`config.mk`:
```
export PLATFORM = ihp-sg13g2
export DESIGN_NAME = counter_ctrl
export DESIGN_NICKNAME = d
export VERILOG_FILES = /design/src/rtl/counter_ctrl.sv
export SDC_FILE = /design/constraint.sdc
export NUM_CORES = 1
export LEC_CHECK = 0
export BUFFER_PORTS_ARGS = -buffer_cell sg13g2_buf_2
export CAP_MARGIN = 15
export CORE_AREA = 20 20 94 97
export CTS_CLUSTER_DIAMETER = 40
export DETAILED_ROUTE_END_ITERATION = 8
export DIE_AREA = 0 0 114 117
export PLACE_DENSITY = 0.88
export RECOVER_POWER = 25
export SLEW_MARGIN = 0
export SYNTH_ARGS = -nofsm -noshare
export SYNTH_HDL_FRONTEND = slang
export SYNTH_SLANG_ARGS = --single-unit
```
`constraint.sdc`:
```
create_clock -name clk -period 1.25 [get_ports clk]
set_input_delay 0.3125 -clock clk [delete_from_list [all_inputs] [get_ports clk]]
set_output_delay 0.3125 -clock clk [all_outputs]
set_load 0.02 [all_outputs]
```
`src/rtl/counter_ctrl.sv`:
```
// Sequencing controller for the free-running counter: start/pause/stop,
// programmable prescaler and terminal count, one-shot or auto-reload.
//
// state | meaning
// ------+-----------------------------------------------------------
// IDLE  | waiting for start; config writable; value cleared
// RUN   | prescaler counting, value incrementing on each event
// PAUSE | value and prescaler frozen; start resumes, stop aborts
// DONE  | one-shot reached limit; value held; config writable
module counter_ctrl #(
   parameter int WIDTH = 8,
   parameter int PW    = 4
) (
   input  logic             clk,
   input  logic             reset,
   input  logic             cfg_we,
   input  logic [WIDTH-1:0] cfg_limit,
   input  logic [PW-1:0]    cfg_prescale,
   input  logic             cfg_autoreload,
   input  logic             start,
   input  logic             stop,
   output logic [WIDTH-1:0] value,
   output logic             running,
   output logic             tick,
   output logic             done
);

   typedef enum logic [1:0] {
      S_IDLE  = 2'd0,
      S_RUN   = 2'd1,
      S_PAUSE = 2'd2,
      S_DONE  = 2'd3
   } state_t;

   state_t           state, state_nxt;
   logic [WIDTH-1:0] value_nxt;
   logic [PW-1:0]    presc, presc_nxt;
   logic [WIDTH-1:0] limit, limit_nxt;
   logic [PW-1:0]    prescale, prescale_nxt;
   logic             autoreload, autoreload_nxt;
   logic             tick_nxt, done_nxt;
   logic             cfg_open;
   logic             event_e;

   assign cfg_open = (state == S_IDLE) || (state == S_DONE);
   assign event_e  = (presc == prescale);

   always_comb begin
      state_nxt      = state;
      value_nxt      = value;
      presc_nxt      = presc;
      limit_nxt      = limit;
      prescale_nxt   = prescale;
      autoreload_nxt = autoreload;
      tick_nxt       = 1'b0;
      done_nxt       = 1'b0;

      if (cfg_open && cfg_we) begin
         limit_nxt      = cfg_limit;
         prescale_nxt   = cfg_prescale;
         autoreload_nxt = cfg_autoreload;
      end

      case (state)
         S_IDLE, S_DONE: begin
            if (start && !stop) begin
               value_nxt = '0;
               presc_nxt = '0;
               state_nxt = S_RUN;
            end
         end
         S_RUN: begin
            if (stop) begin
               state_nxt = S_PAUSE;
            end else if (event_e) begin
               presc_nxt = '0;
               tick_nxt  = 1'b1;
               if (value != limit) begin
                  value_nxt = value + 1'b1;
               end else begin
                  done_nxt = 1'b1;
                  // one-shot keeps value parked at limit
                  if (autoreload) value_nxt = '0;
                  else            state_nxt = S_DONE;
               end
            end else begin
               presc_nxt = presc + 1'b1;
            end
         end
         S_PAUSE: begin
            if (stop) begin
               value_nxt = '0;
               presc_nxt = '0;
               state_nxt = S_IDLE;
            end else if (start) begin
               state_nxt = S_RUN;
            end
         end
         default: state_nxt = S_IDLE;
      endcase
   end

   always_ff @(posedge clk or negedge reset) begin
      if (!reset) begin
         state      <= S_IDLE;
         value      <= '0;
         presc      <= '0;
         limit      <= '1;
         prescale   <= '0;
         autoreload <= 1'b0;
         running    <= 1'b0;
         tick       <= 1'b0;
         done       <= 1'b0;
      end else begin
         state      <= state_nxt;
         value      <= value_nxt;
         presc      <= presc_nxt;
         limit      <= limit_nxt;
         prescale   <= prescale_nxt;
         autoreload <= autoreload_nxt;
         running    <= (state_nxt == S_RUN);
         tick       <= tick_nxt;
         done       <= done_nxt;
      end
   end

endmodule

```
==> summary.md, run 1 <==
| Metric | Value |
|---|---|
| Status | `completed` |
| Worst setup SP type | `register` |
| Max-slew violations | `0` |
| Pin count of the biggest net entering global routing | `9` |
| First-pass GRT wire length | `7950 um` |
| Req. time, crit path | `1330 ps` |
| Routed len/inst | `approximately 22 um` |
| Hold path endpoint | `limit[2]$_DFFE_PN1P_` |
| Total grt overflow | `0` |
| Hold path cells | `2` |
| Crit end category | `register` |
| Rel. slew slack | `0.907` |
| GR Util All Layers | `0.0564` |
| Share of cells above drive strength 1 | `0.175` |
| Final hold slack | `234 ps` |
| Max-Cap Viols | `0` |
| Cells on worst reg2reg path | `6` |
| Area of the multi-input gates | `~1200 um^2` |
| Reg area | `1470 um^2` |
| Gate Count Post-Synth | `166` |
| H-tree levels | `3` |
| Routed wire length | `a little under 5000 um` |
| Pleak | `~140 nW` |
| Final core occ | `0.634` |
| Final #Nets | `roughly 240` |
| TritonCTS clock tree | `built` |
| Most used DFF post-synth | `dfrbpq_1` |
| Critical R2R Launch | `presc[3]$_DFFE_PN0P_` |
| Hold Path Class | `input port to register` |
| Core area | `5270 um^2` |
| DR DRC count | `0` |
| Pins over their fanout limit | `0` |
| #FFs+latches synth | `30` |
| Num CTS Buffers | `9` |
| Final min period | `1120 ps` |
| Fmax | `roughly 900 MHz` |
| Worst slack at placement | `roughly 28 ps` |
| Layout Skew | `4.40 ps` |
| Synth Net Count | `between 150 and 200` |
| Tapcell Cnt | `0` |
| Vias | `1286` |
| Crit Path Class | `register to register` |
| Mapped cell area | `approximately 2900 um^2` |
| Clock buffer depth | `2` |
| Root buffer cell | `buf_4` |
| Ant diodes | `0` |
| # rows | `19` |
| Die area | `13300 um^2` |
| DR pass1 iterations | `4` |
| Sequential element share of the synthesized area | `0.515` |
| Hold Vio Cnt, Final | `0` |
| P&R area growth vs syn | `17.2%` |
| Worst-path clk slew | `about 40 ps` |
| Final design instance area without fill | `around 3300 um^2` |
| Setup slack after layout | `133 ps` |
| DR vias/cell | `between 5 and 6` |
| FF-to-FF setup slack | `about 130 ps` |
| Die span in x | `114 um` |
| RSZ-0062 raised after global routing | `false` |
| Setup-failing EPs final | `0` |
| GPL Wtd Cong | `between 0.5 and 0.6` |
| VDD IR max | `between 5 and 6 mV` |
| Initial antenna violation count | `0` |
| Vias in the first global route | `between 1000 and 1500` |
| Yosys warnings | `1` |
| Synth cell types | `25` |
| Clock Sinks | `30` |
| Starting DRT DRC Count | `77` |
| Worst Path Max Fanout | `7` |
| Antenna viol nets, final | `0` |
| # IOs | `29` |
| Reg-to-Reg End | `value[6]$_DFFE_PN0P_` |
| Post-Syn Area per Cell | `roughly 17 um^2` |
| Fin Setup TNS | `0 ps` |
| Post-DP HPWL | `3910 um` |
| Worst-Skew Late Latency | `~220 ps` |
| DP Area | `~3200 um^2` |
| Hold_sp | `cfg_limit[2]` |
| Worst Path Arrival | `roughly 1200 ps` |
| Pwr/cell area | `861 nW/um^2` |
| Buffers on Ports | `28` |
| DIE HEIGHT | `~120 um` |
| Initial Utilization | `0.541` |
| Hold-fix buffers, CTS | `0` |
| Crit share post-route | `0.894` |
| # fillers | `roughly 270` |
| Worst Tran Pin Value | `234 ps` |
## critical path: stages (launching register included)
cell and delay [ps]:
dfrbpq_1 200, xnor2_1 100, nand4_1 180, buf_1 170
a221oi_1 180, o21ai_1 90, o21ai_1 50
## logic make-up (layout without fill, tap and decap cells)
kind of cell,count (synthesis),count (layout),share of synthesized area
AND/OR/NAND/NOR,55,55,0.173
AO/OA/AOI/OAI,42,42,0.149
flip-flops,30,30,0.515
XOR/XNOR,13,13,0.0661
buffers and inverters,20,77,0.0591
multiplexers,6,6,0.0381
## cell usage after synthesis (4+ instances only)
cell type | count | area (um^2)
a21oi_1 | 6 | 54.4
a221oi_1 | 7 | 102
and2_1 | 5 | 45.4
dfrbpq_1 | 30 | 1470
inv_1 | 13 | 70.8
mux2_1 | 6 | 109
nand2_1 | 12 | 87.1
nand2b_1 | 5 | 45.4
nand3_1 | 8 | 72.6
nand4_1 | 4 | 43.5
nor2_1 | 7 | 50.8
o21ai_1 | 26 | 236
xnor2_1 | 13 | 189
## per-stage QoR
stage,std cells,total power [mW]
floorplan,166,2.15
global placement,212,2.39
detailed placement,212,2.40
CTS,223,2.90
global route,223,3.04
finish,223,2.88
## what timing repair did
item,CTS,global route
setup buffers,0,0
resized for setup,0,2
setup endpoints to repair,0,1
## routing by layer
layer   GRT usage  share of wire  wire (um)  up-vias
Metal3     0.0949           0.44       2160       36
Metal2      0.134           0.51       2490      529
Metal1          -              -          -      716
Metal4          0          0.034        165        5
Metal5          0          0.012         57        -
## cell type report
| class | count | share of cell area |
|---|---|---|
| Inverter | 13 | 0.0211 |
| Sequential cell | 30 | 0.439 |
| Clock inverter | 2 | 0.00325 |
| Timing Repair Buffer | 53 | 0.130 |
| Multi-Input combinational cell | 116 | 0.368 |
| Clock buffer | 9 | 0.0390 |
## state kept, by name, indices dropped and copies added, names as in the netlist
| name | cells |
|---|---|
| tick | 1 |
| running | 1 |
| limit | 8 |
| prescale | 4 |
| autoreload | 1 |
| state | 2 |
| value | 8 |
| done | 1 |
| presc | 4 |
## power breakdown
group	total (mW)	switching, mW	internal [mW]
clock network	0.488	0.221	0.267
logic	0.691	0.391	0.300
registers	1.70	0.110	1.59
total	2.88	0.722	2.16
## how the worst max path moves through the flow
stage                           end                 start  slack [ps]
5_1_grt        value[6]$_DFFE_PN0P_  presc[3]$_DFFE_PN0P_          10
3_5_place_dp   value[1]$_DFFE_PN0P_                 start          30
6_report       value[6]$_DFFE_PN0P_  presc[3]$_DFFE_PN0P_         130
4_1_cts        value[6]$_DFFE_PN0P_  value[7]$_DFFE_PN0P_          80
3_3_place_gp   value[7]$_DFFE_PN0P_                 start          70
2_1_floorplan  value[1]$_DFFE_PN0P_                 start          80
## cell usage in the layout, fill, tap and decap left out, types with 2 or more instances in the layout
master | Yosys | routed
nor2_1 | 7 | 7
inv_1 | 13 | 15
buf_1 | 3 | 26
nor2b_1 | 3 | 3
nand3_1 | 8 | 8
nand2_1 | 12 | 12
a21oi_1 | 6 | 6
a221oi_1 | 7 | 7
nand4_1 | 4 | 4
dfrbpq_1 | 30 | 30
mux2_1 | 6 | 6
nand2b_1 | 5 | 5
or2_1 | 2 | 2
xnor2_1 | 13 | 13
o21ai_1 | 26 | 26
a22oi_1 | 2 | 2
and3_1 | 3 | 3
and2_1 | 5 | 4
buf_2 | 0 | 27
buf_4 | 2 | 9
nor3_1 | 2 | 2
Power figures use the tool's default switching activity.
==> run 2: changes to the inputs <==
- CORE_AREA: 20 20 94 97 -> 20 20 93 96
- CTS_CLUSTER_DIAMETER: 40 -> not set
- DIE_AREA: 0 0 114 117 -> 0 0 113 116
- MAX_ROUTING_LAYER: not set -> Metal4
- PLACE_DENSITY: 0.88 -> 0.9
==> summary.md, run 2 (synthesis gave the netlist of run 1 again) <==
| Metric | Value |
|---|---|
| Status | `completed` |
| WP depth | `6 (unchanged)` |
| DP Area | `3220 um^2 (+0.79%)` |
| Routed wire length | `5360 um (+10%)` |
| GR Util All Layers | `0.0818 (+0.0254)` |
| VDD IR max | `5.20 mV (-13%)` |
| Final design instance area without fill | `3370 um^2 (+0.71%)` |
| Share of cells above drive strength 1 | `0.183 (+0.00815)` |
| Root buffer cell | `buf_4` |
| Post-DP HPWL | `4190 um (+7.2%)` |
| Die span in x | `113 um (-0.88%)` |
| Pins over their fanout limit | `0 (unchanged)` |
| Most common cell on crit path | `o21ai_1` |
| Critical path's slowest cell | `dfrbpq_1` |
| Hold Path Class | `input port to register` |
| DR DRC count | `0 (unchanged)` |
| DIE HEIGHT | `116 um (-0.85%)` |
| Worst-path clk slew | `40 ps (about the same)` |
| Pwr/cell area | `869 nW/um^2 (+0.93%)` |
| Setup slack after layout | `95.4 ps (-37.3 ps)` |
| H-tree levels | `3 (unchanged)` |
| Core area | `5210 um^2 (-1.3%)` |
| First-pass GRT wire length | `8420 um (+6.0%)` |
| Commonest cells after routing, fill and taps aside | `30 x dfrbpq_1, 28 x buf_2, 26 x o21ai_1` |
| Initial antenna violation count | `0 (unchanged)` |
| Biggest regs | `limit (8), value (8)` |
| Worst Tran Pin Value | `250 ps (+15.8 ps)` |
| Ant diodes | `0 (unchanged)` |
| Worst-Skew Late Latency | `220 ps (about the same)` |
| Layout Skew | `7.07 ps (+2.68 ps)` |
| DR pass1 iterations | `4 (unchanged)` |
| Final min period | `1150 ps (+37.3 ps)` |
| Pin count of the biggest net entering global routing | `9 (unchanged)` |
| # rows | `19 (unchanged)` |
| Starting DRT DRC Count | `123 (+60%)` |
| Crit Path Class | `register to register` |
| Routed len/inst | `23.9 um (+9.5%)` |
| Max-slew violations | `0 (unchanged)` |
| Num CTS Buffers | `9 (unchanged)` |
| Hold-fix buffers, CTS | `0 (unchanged)` |
| Die area | `13100 um^2 (-1.7%)` |
| Worst-path cell chain | `xnor2_1 > nand4_1 > buf_1 > a221oi_1 > o21ai_1 > o21ai_1` |
| Pleak | `133 nW (-4.3%)` |
| Setup-failing EPs final | `0 (unchanged)` |
| Hold path cells | `2 (unchanged)` |
| # IOs | `29 (unchanged)` |
| Fmax | `866 MHz (-3.2%)` |
| Rel. slew slack | `0.900 (-0.00630)` |
| Most common cell after layout, fill and taps aside | `dfrbpq_1` |
| GRT Max-Usage Layer | `Metal2` |
| Crit end category | `register` |
| Clock buffer depth | `2 (unchanged)` |
| Final #Nets | `242 (+0.41%)` |
| Worst setup SP type | `register` |
| DR vias/cell | `6.07 (+5.3%)` |
| Buffers on Ports | `28 (unchanged)` |
| Worst Path Max Fanout | `8 (+1)` |
| Req. time, crit path | `1330 ps (about the same)` |
| Post-CTS Setup Bufs | `0 (unchanged)` |
| Tapcell Cnt | `0 (unchanged)` |
| Hold Vio Cnt, Final | `0 (unchanged)` |
| Worst slack at placement | `-9.65 ps (-37.7 ps)` |
| Worst Path Arrival | `1240 ps (+40 ps)` |
| Metal4 Use GR | `0 (unchanged)` |
| Crit path largest cell delay | `200 ps (about the same)` |
| Antenna viol nets, final | `0 (unchanged)` |
| TritonCTS clock tree | `built` |
| Vias | `1360 (+5.8%)` |
| Total grt overflow | `0 (unchanged)` |
| # fillers | `265 (-0.38%)` |
| Cells on worst reg2reg path | `6 (unchanged)` |
| Worst path top cell family by delay | `compound AO/OA/AOI/OAI gates` |
| Max-Cap Viols | `0 (unchanged)` |
| Vias in the first global route | `1331 (+5.1%)` |
| RSZ-0062 raised after global routing | `false` |
| Buffers & Inverters on Critical Path | `1 (unchanged)` |
| Clock Sinks | `30 (unchanged)` |
| Reg area | `1470 um^2 (unchanged)` |
| Metal3 Usage GRT | `0.101 (+0.00634)` |
| P&R area growth vs syn | `18.0%` |
| Initial Utilization | `0.549 (+0.00717)` |
| GPL Wtd Cong | `0.635 (+26%)` |
| Post-CTS sizing | `0 (unchanged)` |
| GR Layer Usage Metal2 | `0.139 (+0.00448)` |
| Fin Setup TNS | `0 ps (unchanged)` |
| Crit share post-route | `0.924 (+0.0298)` |
| Area of the multi-input gates | `1230 um^2 (-0.15%)` |
==> run 2: cell count changes in the layout (fill, tap and decap cells not counted) <==
cell    change
buf_1       -1
and3_1      -1
buf_8       +1
and2_2      -1
and3_2      +1
buf_2       +1
and2_1      +1
==> run 2: worst paths after layout <==
check | start | end | slack, ps
setup / recovery | presc[2]$_DFFE_PN0P_ | value[1]$_DFFE_PN0P_ | 100
hold / removal | cfg_limit[3] | limit[3]$_DFFE_PN1P_ | 230
setup reg to reg | presc[2]$_DFFE_PN0P_ | value[1]$_DFFE_PN0P_ | 100
hold reg to reg | limit[4]$_DFFE_PN1P_ | limit[4]$_DFFE_PN1P_ | 300
max in group asynchronous | reset | value[2]$_DFFE_PN0P_ | 510
min in group asynchronous | reset | presc[0]$_DFFE_PN0P_ | 420
==> run 2: power breakdown <==
part	total [mW]	internal (mW)	switching (mW)
logic	0.741	0.311	0.430
registers	1.69	1.59	0.0993
clock network	0.497	0.267	0.229
==> run 2: metrics by stage <==
| step | instances | hold WS (ps) | utilization | total power, mW |
|---|---|---|---|---|
| finish | 224 | 231 | 0.647 | 2.93 |
| CTS | 224 | 230 | 0.646 | 2.93 |
| floorplan | 166 | 272 | - | 2.15 |
| global placement | 213 | 284 | 0.619 | 2.40 |
| global route | 224 | 211 | 0.647 | 3.08 |
| detailed placement | 213 | 294 | 0.619 | 2.44 |
==> run 2: worst reg2reg max path, delay by kind of cell, from the launching register on <==
family                 cells  stage delay [ps]
AND/OR/NAND/NOR            1              190
XOR/XNOR                   1              100
buffers and inverters      1              200
AO/OA/AOI/OAI              3              330
flip-flops                 1              200
==> run 2: layout make-up <==
class | instances | area share
Inverter | 13 | 0.0210
Sequential cell | 30 | 0.436
Clock inverter | 2 | 0.00323
Timing Repair Buffer | 54 | 0.136
Multi-Input combinational cell | 116 | 0.365
Clock buffer | 9 | 0.0388
==> run 2: routing by layer <==
layer / vias up / routed length [um]
Metal1: 717 / -
Metal2: 604 / 2590
Metal3: 39 / 2620
Metal4: 0 / 155
Metal5: - / 0
